$ cat config.mk
export PLATFORM = ihp-sg13g2
export DESIGN_NAME = double_exp_sequencer
export DESIGN_NICKNAME = d
export VERILOG_FILES = /design/src/rtl/double_exp_sequencer.sv
export SDC_FILE = /design/constraint.sdc
export NUM_CORES = 1
export LEC_CHECK = 0
export BUFFER_PORTS_ARGS = -buffer_cell sg13g2_buf_2
export CAP_MARGIN = 15
export CORE_MARGIN = 22
export CORE_UTILIZATION = 40
export CTS_CLUSTER_SIZE = 8
export DETAILED_ROUTE_END_ITERATION = 8
export SLEW_MARGIN = 0
export SYNTH_ARGS = -nofsm -noshare
export SYNTH_HDL_FRONTEND = slang
export SYNTH_SLANG_ARGS = --single-unit
$ cat constraint.sdc
create_clock -name clk -period 2.52 [get_ports clk]
set_clock_uncertainty 0.1 [all_clocks]
set_input_delay 0.126 -clock clk [delete_from_list [all_inputs] [get_ports clk]]
set_output_delay 0.126 -clock clk [all_outputs]
set_load 0.005 [all_outputs]
$ cat src/rtl/double_exp_sequencer.sv
`timescale 1ns/1ps
// Sequences one operand through a carry-save exponentiation core: load strobe, setup gap, operand, wait for done.
// Latency: ack in the request cycle, operand LOAD_CYCLES+SETUP_CYCLES+1 cycles later, vld one cycle after the dn edge.
// Backpressure: a request is taken only in IDLE; req in any other state is ignored (no ack) and must be held to retry.
module double_exp_sequencer #(
    parameter int LOAD_CYCLES  = 8,
    parameter int SETUP_CYCLES = 6,
    parameter int TIMEOUT      = 4096
) (
    input  logic       clk,
    input  logic       rst,
    input  logic       req,
    input  logic [0:7] x,
    output logic       ack,
    output logic       busy,
    output logic       ld,
    output logic [0:7] xs,
    output logic [0:7] xc,
    input  logic       dn,
    input  logic [0:7] ys,
    input  logic [0:7] yc,
    output logic       vld,
    output logic [0:7] y,
    output logic       err
);
    localparam int MAX_LS = (LOAD_CYCLES > SETUP_CYCLES) ? LOAD_CYCLES : SETUP_CYCLES;
    localparam int MAX_C  = (MAX_LS > TIMEOUT) ? MAX_LS : TIMEOUT;
    localparam int CW     = $clog2(MAX_C + 1);

    localparam logic [CW-1:0] LD_LAST = CW'(LOAD_CYCLES - 1);
    localparam logic [CW-1:0] SU_LAST = CW'(SETUP_CYCLES - 1);
    // WAIT is entered with count 1; leaving at TIMEOUT-1 puts ERR exactly TIMEOUT cycles after PRESENT.
    localparam logic [CW-1:0] TO_LAST = CW'(TIMEOUT - 1);

    typedef enum logic [2:0] {IDLE, LOAD, SETUP, PRESENT, WAIT, DONE, ERR} state_t;

    state_t        state, state_nxt;
    logic [CW-1:0] cnt, cnt_nxt;
    logic [0:7]    xr;
    logic          dn_q;
    logic          dn_rise;

    // The core's result is valid only on a fresh low-to-high transition of dn.
    assign dn_rise = dn & ~dn_q;
    // The core is always fed in carry-save form with a zero carry word.
    assign xc = 8'h00;

    // State and phase counter register.
    always_ff @(posedge clk or posedge rst) begin
        if (rst) begin
            state <= IDLE;
            cnt   <= '0;
        end else begin
            state <= state_nxt;
            cnt   <= cnt_nxt;
        end
    end

    // Operand capture, dn history and result resolution of the carry-save pair.
    always_ff @(posedge clk or posedge rst) begin
        if (rst) begin
            xr   <= 8'h00;
            dn_q <= 1'b0;
            y    <= 8'h00;
        end else begin
            dn_q <= dn;
            if (state == IDLE && req) xr <= x;
            if (state == WAIT && dn_rise) y <= ys + yc;
        end
    end

    // Next-state, counter and strobe decode.
    always_comb begin
        state_nxt = state;
        cnt_nxt   = cnt;
        ack       = 1'b0;
        busy      = 1'b1;
        ld        = 1'b0;
        xs        = 8'h00;
        vld       = 1'b0;
        err       = 1'b0;
        case (state)
            IDLE: begin
                busy = 1'b0;
                if (req) begin
                    ack       = 1'b1;
                    state_nxt = LOAD;
                    cnt_nxt   = '0;
                end
            end
            LOAD: begin
                ld = 1'b1;
                if (cnt == LD_LAST) begin
                    state_nxt = SETUP;
                    cnt_nxt   = '0;
                end else begin
                    cnt_nxt = cnt + 1'b1;
                end
            end
            SETUP: begin
                if (cnt == SU_LAST) begin
                    state_nxt = PRESENT;
                    cnt_nxt   = '0;
                end else begin
                    cnt_nxt = cnt + 1'b1;
                end
            end
            PRESENT: begin
                xs        = xr;
                state_nxt = WAIT;
                cnt_nxt   = CW'(1);
            end
            WAIT: begin
                // A dn edge on the last allowed cycle still completes normally.
                if (dn_rise) begin
                    state_nxt = DONE;
                end else if (cnt >= TO_LAST) begin
                    state_nxt = ERR;
                end else begin
                    cnt_nxt = cnt + 1'b1;
                end
            end
            DONE: begin
                vld       = 1'b1;
                state_nxt = IDLE;
            end
            ERR: begin
                err       = 1'b1;
                state_nxt = IDLE;
            end
            default: state_nxt = IDLE;
        endcase
        // State is already IDLE under reset; only the req-driven ack needs masking.
        if (rst) ack = 1'b0;
    end
endmodule

==> results by group, run 1 <==
Critical path
  – RR Startpoint: cnt[2]$_DFFE_PP0P_
  – FF-to-FF path depth: 8
  – CP Data Required Time: 2.52 ns
  – CP Launch Type: register
  – CP Max Fanout: 7
  – Setup crit start: cnt[2]$_DFFE_PP0P_
  – Crit Path Class: register to register
  – Capturing point of the worst reg2reg path: cnt[10]$_DFFE_PP0P_
  – Worst path arrival time: roughly 1.9 ns
  – Endpoint type of the worst setup path: register
  – R2R Setup Slk: between 0.6 and 0.7 ns

Final layout
  – Commonest cells after routing, fill and taps aside: buf_2 (48), o21ai_1 (33), dfrbpq_1 (33)
  – Share of layout cells above drive strength 1: between 15 and 20%
  – ANT cells: 0
  – FF/Latch Area: approximately 0.0016 sq mm
  – Multi-input gate area: roughly 0.0018 sq mm
  – Final std cells w/o fill: 315
  – Most common cell after layout, fill and taps aside: buf_2
  – Final Net Count: roughly 340
  – Fillcell total: 501
  – Area delta synth->final: 21.9%

Timing
  – RSZ-0062 raised after global routing: false
  – Worst Hold Slack: 0.0280 ns
  – Fin crit period: between 1.5 and 2 ns
  – Fin. max-slew vios: 0
  – Slew headroom: between 80 and 90%
  – TNS Setup: 0 ns
  – Fmax: between 500 and 600 MHz
  – Final hold viol count: 0
  – Setup violators final: 0
  – Pins over their fanout limit: 0
  – Final Cycle Share: 74.7%
  – Worst-margin pin slew: 0.270 ns

GRT
  – Busiest layer in global routing: Metal2
  – Largest net degree at the start of global routing: 9
  – GRT overflow: 0
  – Routing usage on Metal2: a little under an eighth
  – First-pass GRT wire length: about 10 mm
  – Metal3 GRT Util: 7.93%
  – Gr usage total: 4.80%
  – Initial antenna violation count: 0
  – Vias in the first global route: between 1,500 and 2,000
  – Metal4 usage: 0%

Floorplanning
  – FP Rows: 24
  – Initial core utilization: between 40 and 50%
  – Die ar.: 0.0191 sq mm
  – Core region area: ~0.0085 sq mm
  – Die Ht: 138 microns
  – Die Wd: between 100 and 150 microns
  – Ports: 57
  – N_taps: 0

Yosys
  – Post-synthesis compound-gate area fraction: ~14%
  – Syn Area/Cell: ~15 sq um
  – Seq/Total Area, Yosys: roughly 46%
  – Synth Register Bits: 33
  – Simple-gate area share of the yosys netlist: about a quarter
  – Synth cell types: 29
  – Yosys Warn Count: 1
  – Largest family of logic cells by synthesized area: simple AND/OR/NAND/NOR gates
  – Syn Inst Count: 236
  – Post-synthesis xor/xnor area fraction: roughly 5.7%
  – Post-synthesis mux area share: 4.09%
  – Synthesized area: between 0.003 and 0.004 sq mm

Clock network
  – CTS Root Cell: buf_4
  – Htree depth: 3
  – Cts repair resizes: 0
  – Clock Path Buffers: 2
  – Sink Count: 33
  – CTS tree: done
  – Clock Latency Late Sink: ~0.22 ns
  – Clock-pin slew on the worst setup and hold paths: 0.04 ns
  – Cts bufs inserted: 9

Place
  – RD Place Congestion: 0.522
  – Dpl cells: 290
  – DP Wirelength: approximately 5.3 mm
  – # port buffers: 48

Route
  – Pre-antenna DRT Iters: 4
  – Wirelength per Cell: 20.7 microns
  – Avg Vias per Cell: 5.40
  – DRT iter0 DRCs: 58
  – Via count: 1,700
  – Final WL: 6.52 mm
  – DRT antenna net count: 0
  – DRC: 0

Pwr
  – PD cells: 436 mW/mm^2
  – Clock share of power: 14.1%
  – Flop pwr share: 52.9%
  – Logic pwr share: around 33%
  – Worst vdd ir: ~0.0034 V
  – Lkg Pwr: 0.285 uW
  – Net Sw Frac: 27.7%
  – Net load switching power: 523 uW
  – Internal power: 1360 uW

Worst hold path
  – Min-Delay Path Class: input port to register
  – Worst Hold Depth: 3
  – Hold worst-path end: y[7]$_DFFE_PP0P_
  – Hold wc startpoint: yc[7]

Flow run
  – Max cap viols: 0

Status
  – Outcome: completed
cell families (layout without fill, tap and decap cells):
logic type,after synthesis,count (layout)
AO/OA/AOI/OAI,51,51
AND/OR/NAND/NOR,106,106
flip-flops,33,33
XOR/XNOR,14,14
buffers and inverters,23,95
multiplexers,8,8
other,1,8
worst max path at each step:
stage / to / slack (ns) / depth (start not counted)
floorplan: cnt[11]$_DFFE_PP0P_ / 0.93 / 7
global placement: cnt[11]$_DFFE_PP0P_ / 0.72 / 8
detailed placement: cnt[11]$_DFFE_PP0P_ / 0.67 / 8
CTS: cnt[11]$_DFFE_PP0P_ / 0.66 / 8
global route: cnt[10]$_DFFE_PP0P_ / 0.51 / 8
finish: cnt[10]$_DFFE_PP0P_ / 0.64 / 8
flip-flops by register name (all words and copies together), names as in the netlist:
name and flops:
state 3, cnt 13, dn_q 1, y 8, xr 8
through the flow:
stage | setup WS, ns | total power (uW) | area (sq um) | utilization, %
after CTS | 0.659 | 1910 | 4310 | 50.5
after global routing | 0.511 | 2010 | 4330 | 50.7
final | 0.637 | 1890 | 4330 | 50.7
after detailed placement | 0.673 | 1630 | 4010 | 47.0
after global placement | 0.716 | 1620 | 4010 | 47.0
after floorplan | 0.931 | 1430 | 3600 | -
power by group through the flow:
stage               Clock (uW)  Combinational [uW]  Sequential [uW]
floorplan                    0                 442              989
global placement             0                 613             1000
detailed placement           0                 621             1010
CTS                        274                 634             1000
global route               300                 696             1010
finish                     267                 622              997
repair_timing:
item / 4_1_cts / 5_1_grt
endpoints found under the hold margin: 8 / 1
setup buffers: 0 / 0
hold buffers: 8 / 1
metal layers:
metal / wire (microns) / vias to the layer above / share of wire (%)
Metal5: 0 / - / 0
Metal4: 63 / 0 / 0.97
Metal3: 2910 / 12 / 45
Metal2: 3540 / 724 / 54
Metal1: - / 964 / -
cells in the mapped netlist:
library cell	n	area share [%]
nand4_1	6	1.8
nor4_2	1	0.61
nand3_1	7	1.8
or2_1	6	1.5
and2_1	11	2.8
nand3b_1	1	0.36
buf_1	13	2.7
nor2_1	21	4.3
tielo	1	0.20
a22oi_1	1	0.31
nor2_2	2	0.61
nor3_1	4	1.0
a21oi_2	1	0.41
xor2_1	3	1.2
buf_8	1	0.66
mux2_1	8	4.1
nor2b_1	8	2.0
a221oi_1	1	0.41
a21o_1	2	0.72
and3_1	3	1.1
nand2b_1	4	1.0
a21oi_1	13	3.3
dfrbpq_1	33	46
nor4_1	4	1.2
or2_2	1	0.31
o21ai_1	33	8.4
inv_1	9	1.4
xnor2_1	11	4.5
nand2_1	27	5.5
worst max-delay path, cell delays in order, from the launching register on:
cell      delay, ns
dfrbpq_1       0.23
nand4_1        0.21
nor4_2         0.30
nand4_1        0.30
a21oi_2        0.19
buf_1          0.19
nor2_2         0.11
nand3_1        0.08
o21ai_1        0.06
cell type report:
class	instances	share of cell area, %
clock inverter	7	0.881
tie	8	1.34
timing repair buffer	70	15.6
sequential	33	37.4
inverter	9	1.13
clock buffer	9	3.02
multi-input combinational	179	40.6
No activity file was read; power rests on OpenSTA's default activity.
==> inputs of run 2 (changes only) <==
ABC_AREA = 1   (was unset)
clock period = 1.8 ns   (was 2.52 ns; I/O delays follow)
==> results by group, run 2 <==
Status
  – Outcome: completed

Critical path
  – Worst path cell trace: nand2_2 > nor2_2 > nand2_2 > nor4_2 > nand2_2 > nor2b_2 > nand2_2 > nor2_2 > nand2_1 > nand3_1 > nand2_2 > nand2_2 > buf_2 > nand2_1 > nand2_1
  – Worst path arrival time: 1.69 ns
  – CP delay by family, top: simple AND/OR/NAND/NOR gates
  – CP Data Required Time: 1.81 ns
  – CP bufs+invs: 1
  – CP Launch Type: register
  – Most repeated library cell on the critical path: nand2_2
  – Endpoint type of the worst setup path: register
  – Slowest Stage Delay on Critical Path: 0.22 ns
  – Crit path max-delay cell type: dfrbpq_1
  – Crit Path Class: register to register
  – CP Max Fanout: 5

Clock network
  – Cts bufs inserted: 9
  – CTS Root Cell: buf_4
  – Htree depth: 3
  – Sink Count: 33
  – Clock Path Buffers: 2
  – Clock Latency Late Sink: 0.22 ns
  – CTS tree: done
  – Clock-pin slew on the worst setup and hold paths: 0.04 ns

Yosys
  – Synth top cells by count: nand2_1 (37), dfrbpq_1 (33), nand2_2 (26), nor2_1 (26), inv_1 (23)
  – Synthesized area: 0.00367 sq mm
  – Post-synthesis xor/xnor area fraction: under 10%
  – Cell taking the most area after synthesis: dfrbpq_1
  – Main synth FF type: dfrbpq_1
  – Post-synthesis mux area share: 2.47%
  – Most common cell in the synthesized netlist: nand2_1
  – Simple-gate area share of the yosys netlist: about a third
  – Yosys Warn Count: 1
  – Largest family of logic cells by synthesized area: simple AND/OR/NAND/NOR gates
  – Syn Area/Cell: 14.2 sq um
  – Top post-synthesis cells by area: dfrbpq_1 (44%), nand2_2 (7.7%), nand2_1 (7.3%)
  – Synth cell types: 28
  – Synth Register Bits: 33
  – Syn Inst Count: around 260
  – Seq/Total Area, Yosys: 44.1%
  – Post-synthesis compound-gate area fraction: 6.23%
  – Synth top area share: 44.1%

Timing
  – Fin crit period: 1.68 ns
  – Fmax: 596 MHz
  – Final Cycle Share: a little over 90%
  – Slew headroom: 87.9%
  – Pins over their fanout limit: 0
  – Worst-margin pin slew: around 0.3 ns
  – Final hold viol count: 0
  – Setup violators final: 0
  – Worst Hold Slack: 0.0327 ns
  – Fin. max-slew vios: 0

Flow run
  – Max cap viols: 0

Place
  – RD Place Congestion: roughly 0.54
  – DP Wirelength: roughly 5.5 mm
  – # port buffers: 48

Route
  – DRT iter0 DRCs: 65
  – Pre-antenna DRT Iters: 4
  – Final WL: about 7 mm
  – Wirelength per Cell: 20.4 microns
  – DRT antenna net count: 0
  – DRC: 0
  – Via count: 1,816
  – Avg Vias per Cell: roughly 5.2

Floorplanning
  – Die Ht: 140 microns
  – N_taps: 0
  – FP Rows: 25
  – Die ar.: between 0.015 and 0.02 sq mm
  – Initial core utilization: 40.6%
  – Core region area: approximately 0.009 sq mm
  – Die Wd: 140 microns
  – Ports: 57

GRT
  – Vias in the first global route: about 1,800
  – GRT overflow: 0
  – Largest net degree at the start of global routing: 9
  – First-pass GRT wire length: roughly 11 mm
  – Gr usage total: just over 5%
  – Initial antenna violation count: 0

Pwr
  – Total power: 2680 uW
  – Internal power: 1930 uW
  – Clock share of power: 14.2%
  – PD cells: roughly 590 mW/mm^2
  – Net Sw Frac: 28.0%
  – Logic pwr share: 33.4%
  – Lkg Pwr: between 0.3 and 0.4 uW
  – Flop pwr share: a little over half
  – Worst vdd ir: 0.00721 V
  – Net load switching power: between 700 and 800 uW

Final layout
  – Regs by FF count: cnt x13, xr x8, y x8
  – Multi-input gate area: 0.00179 sq mm
  – Fillcell total: 547
  – Most common cell after layout, fill and taps aside: buf_2
  – ANT cells: 0
  – Largest register by flop count: cnt
  – Area delta synth->final: 24.1%
  – Commonest cells after routing, fill and taps aside: buf_2 (50), nand2_1 (37), dfrbpq_1 (32)
  – Final Net Count: 370
  – FF/Latch Area: 0.00162 sq mm
  – Max reg flops: 13
  – Share of layout cells above drive strength 1: 26.5%

Worst hold path
  – Min-Delay Path Class: input port to asynchronous set/reset pin
==> run 2: changes by cell type in the layout (fill, tap and decap cells not counted), moves of 4 or more <==
cell / previous run / this run
a21oi_1: 13 / 17
and2_1: 11 / 1
buf_1: 13 / 18
inv_1: 16 / 30
nand2_1: 27 / 37
nand2_2: 0 / 26
nand3_1: 7 / 20
nand4_1: 6 / 1
nor2_1: 21 / 26
nor3_1: 4 / 11
o21ai_1: 33 / 7
or2_1: 6 / 0
==> run 2: power by group through the flow <==
stage | logic [uW] | clock network [uW] | registers [uW]
after floorplan | 573 | 0 | 1390
after global placement | 840 | 0 | 1410
after detailed placement | 853 | 0 | 1410
after CTS | 873 | 393 | 1400
after global routing | 1000 | 419 | 1420
final | 893 | 380 | 1400
==> run 2: logic make-up (layout without fill, tap and decap cells) <==
kind of cell | count (synthesis) | count (layout)
AOI/OAI and AO/OA | 25 | 25
and+or+nand+nor | 143 | 143
xor gates and xnor gates | 14 | 14
muxes | 5 | 5
other | 1 | 8
DFF | 33 | 33
buffers and inverters | 37 | 119
==> run 2: worst reg2reg max path: stages, from the launching register on <==
cell and delay, ns:
dfrbpq_1 0.22, nand2_2 0.09, nor2_2 0.09, nand2_2 0.08, nor4_2 0.18, nand2_2 0.09
nor2b_2 0.07, nand2_2 0.07, nor2_2 0.09, nand2_1 0.06, nand3_1 0.05, nand2_2 0.08
nand2_2 0.08, buf_2 0.10, nand2_1 0.06, nand2_1 0.04
==> run 2: what timing repair did <==
| item | CTS | global route |
|---|---|---|
| resized for setup | 0 | 2 |
| endpoints found under the hold margin | 10 | 0 |
| hold buffers | 11 | 0 |
| setup buffers | 0 | 7 |
| endpoints found under the setup margin | 0 | 9 |
==> run 2: worst paths after layout <==
kind	depth (start not counted)	start	endpoint	slack, ns
min reg2reg	2	xr[1]$_DFFE_PP0P_	xr[1]$_DFFE_PP0P_	0.19
max reg2reg	15	cnt[1]$_DFFE_PP0P_	cnt[1]$_DFFE_PP0P_	0.12
max in group asynchronous	4	rst	cnt[6]$_DFFE_PP0P_	1.09
min in group clk	4	yc[5]	y[5]$_DFFE_PP0P_	0.07
min	2	rst	y[7]$_DFFE_PP0P_	0.03
max	15	cnt[1]$_DFFE_PP0P_	cnt[1]$_DFFE_PP0P_	0.12
==> run 2: per-stage QoR <==
stage	area [sq um]	TNS, ns	std cells	util [%]	worst slack [ns]
after floorplan	3720	0	265	-	0.263
after global placement	4150	0	313	45.9	0.145
after detailed placement	4150	0	313	45.9	0.0865
after CTS	4490	0	340	49.8	0.0565
after global routing	4550	-0.0212	347	50.4	-0.00783
final	4550	0	347	50.4	0.122
==> run 2: layout make-up <==
class / instances / share of cell area (%)
Tie cell: 8 / 1.28
Inverter: 23 / 2.75
Timing Repair Buffer: 80 / 17.3
Multi-Input combinational cell: 187 / 39.4
Clock inverter: 7 / 0.837
Clock buffer: 9 / 2.87
Sequential cell: 33 / 35.6
==> run 2: routing by layer <==
metal   track usage, %  routed length, microns  up-vias
Metal5               0                       0        -
Metal3            8.43                    3120       26
Metal1               -                       -     1011
Metal4          0.0968                     160        0
Metal2            12.5                    3800      779
==> inputs of run 3 (changes only) <==
CORE_UTILIZATION = 30   (was 40)
CTS_CLUSTER_SIZE = 5   (was 8)
==> results by group, run 3 (synthesis gave the netlist of run 2 again) <==
Final layout
  – Regs by FF count: cnt x13, xr x8, y x8
  – ANT cells: 0
  – Most common cell after layout, fill and taps aside: buf_2
  – Share of layout cells above drive strength 1: a little over a quarter
  – Area delta synth->final: 24.3%
  – Commonest cells after routing, fill and taps aside: buf_2 (49), nand2_1 (37), dfrbpq_1 (31)
  – Final Net Count: 370
  – Max reg flops: 13
  – Fillcell total: 784
  – Largest register by flop count: cnt

Floorplanning
  – N_taps: 0
  – Die Wd: roughly 150 microns
  – Die ar.: 0.0239 sq mm
  – FP Rows: 29
  – Initial core utilization: 30.3%
  – Ports: 57
  – Core region area: around 0.012 sq mm
  – Die Ht: 155 microns

Critical path
  – Endpoint type of the worst setup path: register
  – Most repeated library cell on the critical path: nand2_2
  – Crit Path Class: register to register
  – Worst path cell trace: nand2_2 > nor2_2 > nand2_2 > nor4_2 > nand2_2 > nor2b_2 > nand2_2 > nor2_2 > nand2_1 > nand3_1 > nand2_2 > nand2_2 > buf_4 > nand2_2 > nand2_2
  – Slowest Stage Delay on Critical Path: 0.21 ns
  – Crit path max-delay cell type: dfrbpq_2
  – FF-to-FF path depth: 15
  – CP bufs+invs: 1
  – CP Data Required Time: 1.81 ns
  – CP delay by family, top: simple AND/OR/NAND/NOR gates
  – WP depth: 15
  – CP Launch Type: register
  – Worst path arrival time: 1.70 ns
  – CP Max Fanout: 5

Timing
  – Final hold viol count: 0
  – Worst-margin pin slew: 0.388 ns
  – Final Cycle Share: 93.7%
  – Setup violators final: 0
  – Fin crit period: 1.69 ns
  – Pins over their fanout limit: 0
  – Fin. max-slew vios: 0
  – Fmax: 593 MHz
  – Slew headroom: between 80% and 90%
  – Final WS setup: 0.113 ns

Route
  – Pre-antenna DRT Iters: 4
  – DRT antenna net count: 0
  – Final WL: 6.97 mm
  – Wirelength per Cell: 20.1 microns
  – Avg Vias per Cell: 5.09
  – DRC: 0
  – DR WL Metal4: approximately 100 microns
  – DR WL Metal3: 3.21 mm
  – Highest routed metal layer: Metal4
  – Via count: between 1,500 and 2,000
  – DRT iter0 DRCs: 48
  – Wl on Metal2: roughly 3.7 mm

Pwr
  – Total power: ~2700 uW
  – PD cells: 586 mW/mm^2
  – Lkg Pwr: 0.493 uW
  – Worst vdd ir: around 0.0048 V

Flow run
  – Max cap viols: 0

Place
  – # port buffers: 48
  – Pre-CTS WS: 0.0828 ns
  – RD Place Congestion: 0.558
  – DP Wirelength: 5.64 mm

Clock network
  – Clock-pin slew on the worst setup and hold paths: 0.04 ns
  – CTS Root Cell: buf_4
  – Htree depth: 3
  – Clock Path Buffers: 2
  – CTS tree: done
  – Sink Count: 33
  – Cts bufs inserted: 9
  – Clock Latency Late Sink: 0.23 ns

GRT
  – Initial antenna violation count: 0
  – Vias in the first global route: 1,817
  – GRT overflow: 0
  – Gr usage total: 4.14%
  – Largest net degree at the start of global routing: 9
  – First-pass GRT wire length: 11.0 mm

Status
  – Outcome: completed

Worst hold path
  – Min-Delay Path Class: input port to register
  – Worst Hold Depth: 3
[run 3: cell types whose count changed in the layout (fill, tap and decap cells not counted)]
cell,before,now
buf_2,50,49
dfrbpq_1,32,31
buf_4,9,10
dfrbpq_2,1,2
[run 3: path summary, 6_finish.rpt]
| kind | slack, ns | end | from |
|---|---|---|---|
| min in group asynchronous | 0.08 | y[6]$_DFFE_PP0P_ | rst |
| max in group asynchronous | 1.03 | cnt[4]$_DFFE_PP0P_ | rst |
| hold / removal | 0.04 | xr[2]$_DFFE_PP0P_ | req |
| hold reg to reg | 0.19 | y[0]$_DFFE_PP0P_ | y[0]$_DFFE_PP0P_ |
| setup reg to reg | 0.11 | cnt[4]$_DFFE_PP0P_ | cnt[0]$_DFFE_PP0P_ |
| setup / recovery | 0.11 | cnt[4]$_DFFE_PP0P_ | cnt[0]$_DFFE_PP0P_ |
[run 3: what timing repair did]
| action | CTS | global route |
|---|---|---|
| gates resized for setup | 0 | 3 |
| setup buffers | 0 | 7 |
| endpoints found under the setup margin | 0 | 13 |
| endpoints found under the hold margin | 10 | 0 |
| hold buffers | 11 | 0 |
[run 3: power by group]
| part | internal, uW | switching (uW) |
|---|---|---|
| clock | 194 | 183 |
| sequential | 1310 | 91.4 |
| combinational | 417 | 474 |
| total | 1920 | 748 |
[run 3: metrics by stage]
stage	TNS, ns	std cells	utilization [%]	instance area (sq um)	hold slack (ns)
floorplan	0	265	-	3720	0.0222
global placement	0	313	34.3	4150	0.0890
detailed placement	0	313	34.3	4150	0.0886
CTS	0	340	37.2	4500	0.0347
global route	-0.00966	347	37.7	4560	0.0372
finish	0	347	37.7	4560	0.0414
[run 3: worst min-delay path, stage by stage]
cell     delay, ns
buf_2         0.06
nand3_1       0.10
a21oi_1       0.08
[run 3: routing by layer]
layer	vias up	track usage [%]
Metal4	0	0
Metal3	21	7.20
Metal5	-	0
Metal2	724	9.65
Metal1	1022	-
[run 3: area by class of cell]
class / count / area (sq um) / area share (%)
tie cells: 8 / 58.1 / 1.27
inverters: 23 / 125 / 2.75
clock buffers: 9 / 131 / 2.87
multi-input cells: 187 / 1790 / 39.3
clock inverters: 7 / 38.1 / 0.836
flip-flops and latches: 33 / 1620 / 35.5
repair buffers: 80 / 793 / 17.4
